[src/rtl/cpu_pkg.sv]
// cpu_pkg: shared datapath widths, reset PC and the fetch buffer entry type
package cpu_pkg;
  localparam int ADDR_W = 16;
  localparam int INSTR_W = 32;
  localparam logic [ADDR_W-1:0] RESET_PC = 16'h0000;
  typedef struct packed {
    logic [ADDR_W-1:0] pc;
    logic [INSTR_W-1:0] instr;
  } fetch_entry_t;
endpackage

[src/rtl/fetch_fifo.sv]
// fetch_fifo: 2-entry prefetch buffer with same-edge flush, push and pop
module fetch_fifo
  import cpu_pkg::*;
(
  input  logic         clk,
  input  logic         reset,
  input  logic         push,
  input  logic         pop,
  input  logic         flush,
  input  fetch_entry_t din,
  output logic [1:0]   count,
  output fetch_entry_t head
);
  fetch_entry_t e0, e1;
  logic [1:0] base;
  // base is how many old entries survive this edge, before the push lands
  assign base = flush ? 2'd0 : count - {1'b0, pop};
  assign head = count != 2'd0 ? e0 : '0;
  always_ff @(posedge clk) begin
    if (reset) begin
      count <= 2'd0;
      e0 <= '0;
      e1 <= '0;
    end else begin
      count <= base + {1'b0, push};
      e0 <= base == 2'd0 ? (push ? din : e0) : (pop ? e1 : e0);
      e1 <= base == 2'd1 && push ? din : e1;
    end
  end
endmodule

[src/rtl/fetch_unit.sv]
// fetch_unit: owns the PC, reads instruction memory and feeds decode via valid/ready
module fetch_unit
  import cpu_pkg::*;
(
  input  logic               clk,
  input  logic               reset,
  output logic [ADDR_W-1:0]  imem_addr,
  input  logic [INSTR_W-1:0] imem_data,
  input  logic               halt,
  input  logic               redirect,
  input  logic [ADDR_W-1:0]  redirect_pc,
  output logic               out_valid,
  input  logic               out_ready,
  output logic [INSTR_W-1:0] out_instr,
  output logic [ADDR_W-1:0]  out_pc
);
  logic [ADDR_W-1:0] pc, fetch_pc;
  logic [1:0] count;
  logic pop, fetch;
  fetch_entry_t head;
  assign fetch_pc = redirect ? redirect_pc : pc;
  assign imem_addr = reset ? RESET_PC : fetch_pc;
  assign out_valid = count != 2'd0;
  assign pop = out_valid & out_ready;
  // memory is still being initialised during reset, so nothing is fetched then
  assign fetch = !reset & !halt & (redirect | count != 2'd2 | pop);
  assign out_pc = head.pc;
  assign out_instr = head.instr;
  always_ff @(posedge clk) begin
    if (reset) pc <= RESET_PC;
    else pc <= fetch ? fetch_pc + 1'b1 : fetch_pc;
  end
  fetch_fifo u_fifo (
    .clk(clk),
    .reset(reset),
    .push(fetch),
    .pop(pop),
    .flush(redirect),
    .din('{pc: fetch_pc, instr: imem_data}),
    .count(count),
    .head(head)
  );
endmodule

[config.mk]
export PLATFORM = asap7
export DESIGN_NAME = fetch_unit
export DESIGN_NICKNAME = d
export VERILOG_FILES = /design/src/rtl/cpu_pkg.sv /design/src/rtl/fetch_fifo.sv /design/src/rtl/fetch_unit.sv
export SDC_FILE = /design/constraint.sdc
export NUM_CORES = 1
export LEC_CHECK = 0
export ABC_CLOCK_PERIOD_IN_PS = 390
export BUFFER_PORTS_ARGS = -buffer_cell BUFx4_ASAP7_75t_R
export CORE_ASPECT_RATIO = 0.75
export CORE_MARGIN = 0.75
export CORE_UTILIZATION = 43
export CORNER = TC
export DETAILED_ROUTE_END_ITERATION = 8
export SLEW_MARGIN = 20
export SYNTH_ARGS = -nofsm -noshare
export SYNTH_HDL_FRONTEND = slang
export SYNTH_HIERARCHICAL = 1
export SYNTH_MINIMUM_KEEP_SIZE = 0
export SYNTH_SLANG_ARGS = --single-unit
export TNS_END_PERCENT = 1
[constraint.sdc]
# times in ps, capacitances in fF
create_clock -name clk -period 390 [get_ports clk]
set_clock_uncertainty 20 [all_clocks]
set_input_delay 0 -clock clk [delete_from_list [all_inputs] [get_ports clk]]
set_output_delay 0 -clock clk [all_outputs]
set_load 0.5 [all_outputs]
==> results of run 1 <==
[final cells by class]
class,instances,area [um^2]
fill,1124,93.9
tap,94,2.74
clock inverter,5,0.423
inverter,107,4.80
sequential,114,33.2
multi-input combinational,420,48.4
clock buffer,26,4.96
timing repair buffer,327,28.1
[through the flow]
step                      setup WS [ps]  std cells  hold slack (ps)
final                              21.1       1093             3.65
after global routing               12.1       1093            0.224
after detailed placement           40.3        872             14.4
after CTS                          25.7       1085            -24.2
after floorplan                    22.7        715            -25.3
after global placement             43.8        872             14.2
[report_power, final]
part           switching (uW)  internal (uW)  leakage, uW
Clock                     150            265      0.00780
Combinational            87.5            101       0.0857
Sequential               11.5            374       0.0252
Total                     249            740        0.119
[critical path: stages (launching register included)]
cell	delay, ps
DFFHQNx1	59
INVx3	15
OR2x2	22
OA31x2	52
AND3x1	63
AND2x4	35
AND4x2	36
BUFx2	19
AO21x2	15
BUFx2	17
[synth_stat cells]
cell      instances  area share
INVx1           103       0.048
BUFx6f           20       0.031
AND3x2            3      0.0033
INVx2             1     0.00062
AOI21x1           7      0.0087
AO211x2          48        0.12
BUFx12f           2      0.0056
BUFx2            36       0.028
AND4x2            4      0.0050
AND2x4            2      0.0031
OR3x1             4      0.0037
XNOR2x2           2      0.0034
NAND2x1          61       0.057
OR2x4             4      0.0050
OR4x1             1      0.0011
AO21x1           20       0.019
DFFHQNx1        114        0.35
OR2x2            51       0.047
NAND3x1           1      0.0017
BUFx4f            4      0.0050
BUFx3            12       0.011
NOR3x1            2      0.0034
AO21x2            2      0.0022
OA31x2            1      0.0023
INVx4             1     0.00093
OA21x2            4      0.0043
INVx3             2      0.0016
AND2x2           20       0.019
NOR2x1           65       0.060
OR3x2             1      0.0011
XOR2x2            3      0.0051
OA211x2          52       0.065
AOI22x1           3      0.0047
OAI21x1           4      0.0050
AND3x1            6      0.0056
AO32x1           49       0.061
[how the worst min path moves through the flow]
stage	start	to	slack, ps
after floorplan	reset	u_fifo/count[0]$_SDFF_PP0_	-25
after global placement	reset	u_fifo/count[0]$_SDFF_PP0_	14
after detailed placement	reset	u_fifo/count[0]$_SDFF_PP0_	14
after CTS	redirect_pc[9]	pc[9]$_SDFF_PP0_	-24
after global routing	redirect_pc[14]	pc[14]$_SDFF_PP0_	0.2
final	redirect_pc[14]	pc[14]$_SDFF_PP0_	4
[registers in the layout, indices dropped and copies added (netlist names)]
| register | cells |
|---|---|
| u_fifo/e1 | 48 |
| pc | 16 |
| u_fifo/count | 2 |
| u_fifo/e0 | 48 |
[cells by family (layout without fill, tap and decap cells)]
group	count (synthesis)	in the layout	share of synthesized area
buffers and inverters	181	465	0.132
flip-flops	114	114	0.354
AND/OR/NAND/NOR	225	225	0.216
AO/OA/AOI/OAI	190	190	0.290
XOR/XNOR	5	5	0.00853
[metal layers]
layer,vias up,GRT usage
M6,0,0
M5,0,0.0238
M4,92,0.0318
M1,2937,-
M7,-,0
M3,327,0.179
M2,3802,0.218
==> out/qor.yml, run 1 <==
status:
  run_status: "complete, no violations"
detailed_routing:
  finalWirelength_um: 2010
  drc_errors: 0
  first_pass_iters: 4
  ant_nets: 0
  topRoutingLayerUsed: "M5"
  wl_m3_um: 942
  avgViaCountPerCell: 6.55
  post_drt_wl_per_cell_um: 1.84
  drt_iter0_drc: 156
  wl_m4_um: 137
  vias: 7158
  m2Wirelength_um: 877
timing:
  max_freq_ghz: 2.71
  rsz0062_at_grt: "no"
  hold_violations: 0
  period_needed_ps: 369
  relSlewSlack: 0.553
  report.final.slew_viol_count: 0
  finalCritPeriodShare: 0.946
  setup_viol: 0
  setup-tns-final_ps: 0
  tightestPinTransition_ps: 143
placement:
  dp_hpwl_um: 1310
  portBuffers: 117
  placed_area_um2: 103
  gp_congestion: 0.536
yosys:
  syn_area_um2: 94.0
  yosysSeqAreaShare: 0.354
  avgSynthCellArea_um2: 0.132
  syn_inst: 715
  yosysWarnings: 33
  synth_nets: 768
  yosysUniqueCellTypes: 36
  ys_ff_latch: 114
setup_path:
  startpoint: "u_fifo/count[0]$_SDFF_PP0_"
  rr_endpoint: "pc[12]$_SDFF_PP0_"
  start_kind: "register"
  rr_worst_depth: 9
  timing.rr.start: "u_fifo/count[0]$_SDFF_PP0_"
  cp_max_fo: 15
  required_ps: 439
  regToRegSetupSlack_ps: 21
  endpoint_kind: "register"
  cp.arrival_ps: 418
  crit_type: "register to register"
  crit_end: "pc[12]$_SDFF_PP0_"
layout:
  antenna_cells: 0
  postLayoutCellArea_um2: 123
  syn2layout_area_growth_pct: 30.4
  final_common_cell: "BUFx2"
  nNetsFinal: 1040
  utilization: 0.566
  mostFrequentLayoutCells: "193 x BUFx2, 118 x BUFx4, 114 x DFFHQNx1"
  drive_gt1_frac: 0.560
worst_hold_path:
  hp-class: "primary input to register"
  hold_depth: 5
clocking:
  cts_setup_buffers: 0
  cts_max_path_buffers: 2
  clkTransAtPathRegs_ps: 14
  clock_latency_ps: 83
  cts_tree: "done"
  cts-buffers-inserted: 17
  ctsResizeCount: 0
  cts_sinks: 114
  ctsHoldBuffers: 182
  clockRootBuffer: "BUFx4"
  cts_max_level: 4
flow_run:
  drv_cap: 0
grt:
  grt_util_all_layers: 0.0929
  grt_pass1_wl_um: 3240
  grt_pass1_vias: 7081
  gr-total-overflow: 0
  grt_max_degree: 53
floorplan:
  ioPinCount: 118
  start_util: 0.434
  rows: 47
  die_h_um: 14.3
  die_w_um: 18.6
  coreArea_um2: 217
  die-area_um2: 266
power:
  vdd_drop_max_mv: 2.60
  finalPower_uw: 989
  power_leakage_uw: 0.119
  p_per_area_mw_per_mm2: 8070
No activity file was read; power rests on OpenSTA's default activity.
==> run 2: changes to the inputs <==
Settings changed: CORE_UTILIZATION 43 to 58, PLACE_DENSITY from default to 0.83.
==> run 2 against run 1 <==
  * Worst setup slack got worse by 16 ps
  * Total power increased by 5.0%
  * Critical path type unchanged
  * Largest cell class unchanged
  * Critical path depth unchanged
==> out/qor.yml, run 2 (synthesis gave the netlist of run 1 again) <==
status:
  run_status: "complete, no violations"
detailed_routing:
  drt_iter0_drc: 191  # +22%
  first_pass_iters: 4  # unchanged
  vias: 7264  # +1.5%
  finalWirelength_um: 1990  # -1.0%
  post_drt_wl_per_cell_um: 1.83  # -0.22%
  wl_m4_um: 194  # +42%
  wl_m3_um: 1050  # +11%
  avgViaCountPerCell: 6.70  # +2.3%
  ant_nets: 0  # unchanged
  m2Wirelength_um: 675  # -23%
  drc_errors: 0  # unchanged
setup_path:
  start_kind: "register"
  cp_max_fo: 48  # +33
  endpoint_kind: "register"
  cp.arrival_ps: 440  # +22 ps
  regToRegSetupSlack_ps: 5  # -16 ps
  required_ps: 445  # +6 ps
  crit_type: "register to register"
layout:
  top_regs: "u_fifo/e0: 48 flops, u_fifo/e1: 48 flops, pc: 16 flops"
  utilization: 0.776  # +0.210
  antenna_cells: 0  # unchanged
  drive_gt1_frac: 0.562  # +0.00219
  syn2layout_area_growth_pct: 31.0
  nNetsFinal: 1044  # +0.38%
  fillers: 621  # -45%
  layoutNonFillerInstCount: 1084  # -0.82%
  mostFrequentLayoutCells: "200 x BUFx2, 118 x BUFx4, 114 x DFFHQNx1"
  final_common_cell: "BUFx2"
timing:
  rsz0062_at_grt: "yes"
  report.final.slew_viol_count: 0  # unchanged
  hold_violations: 0  # unchanged
  relSlewSlack: 0.435  # -0.118
  fin_ws_ps: 5.00  # -16.1 ps
  setup-tns-final_ps: 0  # unchanged
  finalCritPeriodShare: 0.987  # +0.0412
  period_needed_ps: 385  # +16.1 ps
  max_freq_ghz: 2.60  # -4.2%
  tightestPinTransition_ps: 181  # +37.8 ps
  setup_viol: 0  # unchanged
floorplan:
  start_util: 0.593  # +0.159
  coreArea_um2: 159  # -27%
  die-area_um2: 203  # -24%
  die_w_um: 16.2  # -13%
  die_h_um: 12.5  # -12%
  ioPinCount: 118  # unchanged
  rows: 40  # -15%
clocking:
  cts_max_level: 4  # unchanged
  cts_max_path_buffers: 2  # unchanged
  clockRootBuffer: "BUFx4"
  clock_latency_ps: 84  # +2 ps
  cts_tree: "done"
  cts_sinks: 114  # unchanged
  clkTransAtPathRegs_ps: 14  # about the same
  cts-buffers-inserted: 17  # unchanged
grt:
  grt_max_degree: 49  # -7.5%
  grt_util_all_layers: 0.121  # +0.0285
  gr-total-overflow: 0  # unchanged
  grt_pass1_vias: 7150  # +0.97%
  grt_pass1_wl_um: 3180  # -1.8%
placement:
  dp.cells: 855  # -1.9%
  gp_congestion: 0.524  # -2.4%
  dp_worst_setup_slack_ps: 18.6  # -21.7 ps
  portBuffers: 117  # unchanged
  dp_hpwl_um: 1190  # -9.3%
power:
  power_leakage_uw: 0.120  # +0.90%
  vdd_drop_max_mv: 3.89  # +49%
  finalPower_uw: 1040  # +5.0%
  p_per_area_mw_per_mm2: 8440  # +4.6%
worst_hold_path:
  hp-class: "primary input to register"
flow_run:
  drv_cap: 0  # unchanged
[run 2: power by group]
part	internal [uW]	switching, uW	total [uW]
Combinational	102	88.1	190
Sequential	374	11.3	386
Clock	315	149	463
[run 2: routing by layer]
layer / share of wire / GRT usage / up-vias
M2: 0.34 / 0.242 / 3748
M5: 0.037 / 0.0360 / 0
M3: 0.53 / 0.275 / 461
M7: 0 / 0 / -
M4: 0.098 / 0.0360 / 109
M1: - / - / 2946
M6: 0 / 0 / 0
[run 2: stage by stage]
| stage | hold slack, ps | area (um^2) |
|---|---|---|
| after floorplan | -25.3 | 94.0 |
| after global placement | 15.2 | 103 |
| after detailed placement | 16.5 | 103 |
| after CTS | -32.7 | 122 |
| after global routing | 0.360 | 123 |
| final | 2.03 | 123 |
[run 2: cell type report]
| type | instances | area (um^2) | share of cell area |
|---|---|---|---|
| inverters | 107 | 4.80 | 0.0390 |
| flip-flops and latches | 114 | 33.2 | 0.270 |
| repair buffers | 331 | 28.2 | 0.229 |
| clock buffers | 29 | 5.89 | 0.0478 |
| multi-input cells | 420 | 48.5 | 0.394 |
| well taps | 80 | 2.33 | 0.0189 |
| clock inverters | 3 | 0.219 | 0.00178 |
[run 2: final timing paths]
| kind | from | endpoint | cells past startpoint |
|---|---|---|---|
| worst max-delay path | u_fifo/count[1]$_SDFF_PP0_ | u_fifo/e0[2]$_SDFFE_PP0P_ | 9 |
| worst max register to register | u_fifo/count[1]$_SDFF_PP0_ | u_fifo/e0[2]$_SDFFE_PP0P_ | 9 |
| worst min-delay path | redirect | pc[0]$_SDFF_PP0_ | 5 |
| worst min register to register | u_fifo/e0[42]$_SDFFE_PP0P_ | u_fifo/e0[42]$_SDFFE_PP0P_ | 2 |
[run 2: timing repair]
action | CTS | global route
hold buffers | 180 | 17
setup endpoints to repair | 0 | 3
setup buffers | 0 | 0
endpoints found under the hold margin | 109 | 26
resized for setup | 0 | 1
[run 2: worst max-delay path, cell delays in order (launching register included)]
cell and delay [ps]:
DFFHQNx1 64, INVx4 12, OR2x2 26, AND2x4 25, XOR2x2 41, AOI21x1 28, BUFx10 46, OR2x2 40
BUFx2 19, AO32x1 29
==> run 3: changes to the inputs <==
Settings changed: BUFFER_PORTS_ARGS -buffer_cell BUFx4_ASAP7_75t_R to -buffer_cell BUFx2_ASAP7_75t_R.
==> run 3 against run 2 <==
  * The run now ends with setup timing unresolved
  * Combinational power increased by 2%
  * Worst setup slack got worse by 12 ps
  * Global-route usage is 0.21 points higher
  * Critical path type unchanged
==> out/qor.yml, run 3 (synthesis gave the netlist of run 1 again) <==
setup_path:
  cp.arrival_ps: 456  # +16 ps
  cp_max_fo: 56  # +17%
  crit_path_top_delay_cell: "DFFHQNx1"
  path_cells: "INVx4 > OR2x2 > AND2x2 > XOR2x2 > AOI21x1 > BUFx10 > OR2x2 > BUFx2 > AO32x1 > BUFx2"
  start_kind: "register"
  crit_type: "register to register"
  required_ps: 448  # +4 ps
  endpoint_kind: "register"
  slowest_delay_ps: 64  # about the same
floorplan:
  die-area_um2: 203  # unchanged
  ioPinCount: 118  # unchanged
  die_w_um: 16.2  # unchanged
  coreArea_um2: 159  # unchanged
  start_util: 0.593  # unchanged
  rows: 40  # unchanged
  die_h_um: 12.5  # unchanged
placement:
  gp_congestion: 0.532  # +1.5%
  portBuffers: 117  # unchanged
  dp_hpwl_um: 1200  # +0.85%
layout:
  fillers: 640  # +3.1%
  final_common_cell: "BUFx2"
  mostFrequentLayoutCells: "362 x BUFx2, 114 x DFFHQNx1, 103 x INVx1"
  antenna_cells: 0  # unchanged
  syn2layout_area_growth_pct: 29.6
  utilization: 0.768  # -0.00836
  nNetsFinal: 1090  # +4.4%
  drive_gt1_frac: 0.581  # +0.0188
  top_regs: "u_fifo/e0: 48 flops, u_fifo/e1: 48 flops, pc: 16 flops"
detailed_routing:
  vias: 7810  # +7.5%
  m2Wirelength_um: 728  # +7.9%
  first_pass_iters: 4  # unchanged
  wl_m4_um: 207  # +6.7%
  drc_errors: 0  # unchanged
  post_drt_wl_per_cell_um: 1.89  # +2.8%
  drt_iter0_drc: 207  # +8.4%
  finalWirelength_um: 2130  # +7.0%
  avgViaCountPerCell: 6.92  # +3.2%
  ant_nets: 0  # unchanged
  wl_m3_um: 1110  # +6.0%
power:
  p_seq_frac: 0.403  # +0.032
  vdd_drop_max_mv: 3.30  # -15%
  power_leakage_uw: 0.114  # -5.0%
  finalPower_uw: 958  # -7.8%
  p_sw_uw: 247  # -0.53%
  pwr-share-clk: 0.395  # -0.051
  combPwrFrac: 0.202  # +0.019
  swShare: 0.257  # +0.0189
  p_per_area_mw_per_mm2: 7860  # -6.8%
  p_int_uw: 711  # -10%
timing:
  period_needed_ps: 397  # +12.0 ps
  tightestPinTransition_ps: 152  # -28.4 ps
  fin_ws_ps: -7.03  # -12.0 ps
  max_freq_ghz: 2.52  # -3.0%
  hold_violations: 0  # unchanged
  finalCritPeriodShare: 1.02  # +0.0309
  report.final.slew_viol_count: 0  # unchanged
  setup_viol: 4  # +4
  relSlewSlack: 0.524  # +0.0886
clocking:
  clock_latency_ps: 84  # about the same
  cts_max_level: 4  # unchanged
  clockRootBuffer: "BUFx4"
  cts_max_path_buffers: 2  # unchanged
  cts-buffers-inserted: 17  # unchanged
  cts_tree: "done"
  cts_setup_buffers: 0  # unchanged
  cts_sinks: 114  # unchanged
  clkTransAtPathRegs_ps: 14  # about the same
status:
  run_status: "complete, but fails checks"
  violations: "setup timing"
grt:
  gr-total-overflow: 0  # unchanged
  grt_pass1_vias: 7311  # +2.3%
  grt_max_degree: 57  # +16%
  grt_pass1_wl_um: 3260  # +2.6%
  grt_util_all_layers: 0.124  # +0.00213
worst_hold_path:
  hp-class: "primary input to register"
flow_run:
  drv_cap: 0  # unchanged
run 3: cell count changes in the layout (fill, tap and decap cells not counted):
cell	before	now
BUFx2	200	362
BUFx4	118	1
BUFx10	26	20
BUFx6f	1	5
BUFx3	13	16
BUFx24	2	0
AND2x2	19	20
AND2x4	3	2
BUFx4f	0	1
run 3: area by class of cell:
class | count | area, um^2 | area share
Multi-Input combinational cell | 420 | 48.4 | 0.397
Sequential cell | 114 | 33.2 | 0.273
Inverter | 107 | 4.80 | 0.0394
Timing Repair Buffer | 377 | 28.2 | 0.232
Clock buffer | 28 | 4.61 | 0.0378
Tap cell | 80 | 2.33 | 0.0192
Clock inverter | 3 | 0.219 | 0.00180
run 3: critical path, delay by kind of cell, from the launching register on:
family                    cells  cell delay [ps]
buffers and inverters         4               91
DFF                           1               64
xor gates and xnor gates      1               44
and+or+nand+nor               3               99
AOI/OAI and AO/OA             2               48
run 3: per-layer routing:
metal / GRT usage / part of all wire
M7: 0 / 0
M4: 0.0387 / 0.097
M6: 0 / 0
M5: 0.0343 / 0.039
M3: 0.273 / 0.52
M2: 0.254 / 0.34
run 3: worst paths after layout:
check	slack, ps	to	cells after the start	startpoint
setup reg to reg	-7	u_fifo/e0[25]$_SDFFE_PP0P_	10	u_fifo/count[1]$_SDFF_PP0_
hold / removal	2	u_fifo/e1[0]$_SDFFE_PP0P_	6	imem_data[0]
setup / recovery	-7	u_fifo/e0[25]$_SDFFE_PP0P_	10	u_fifo/count[1]$_SDFF_PP0_
hold reg to reg	48	u_fifo/e0[42]$_SDFFE_PP0P_	2	u_fifo/e0[42]$_SDFFE_PP0P_
run 3: metrics by stage:
| step | hold slack, ps | cell area (um^2) | setup TNS (ps) | setup slack, ps | instances |
|---|---|---|---|---|---|
| final | 1.80 | 122 | -11.1 | -7.03 | 1129 |
| after global routing | -0.309 | 122 | -74.2 | -14.7 | 1129 |
| after CTS | -43.4 | 117 | 0 | 11.7 | 1070 |
| after detailed placement | 32.0 | 99.6 | 0 | 37.2 | 860 |
| after global placement | 30.9 | 99.6 | 0 | 43.4 | 860 |
| after floorplan | -25.3 | 94.0 | 0 | 22.7 | 715 |
run 3: power groups by stage:
stage | registers [uW] | clock network [uW] | logic, uW
floorplan | 395 | 0 | 125
global placement | 395 | 0 | 140
detailed placement | 396 | 0 | 142
CTS | 386 | 377 | 179
global route | 387 | 390 | 202
finish | 386 | 378 | 194
run 3: repair_timing:
| action | 4_1_cts | 5_1_grt |
|---|---|---|
| resized for setup | 0 | 2 |
| hold endpoints to repair | 113 | 59 |
| hold buffers | 179 | 59 |
| endpoints found under the setup margin | 0 | 9 |
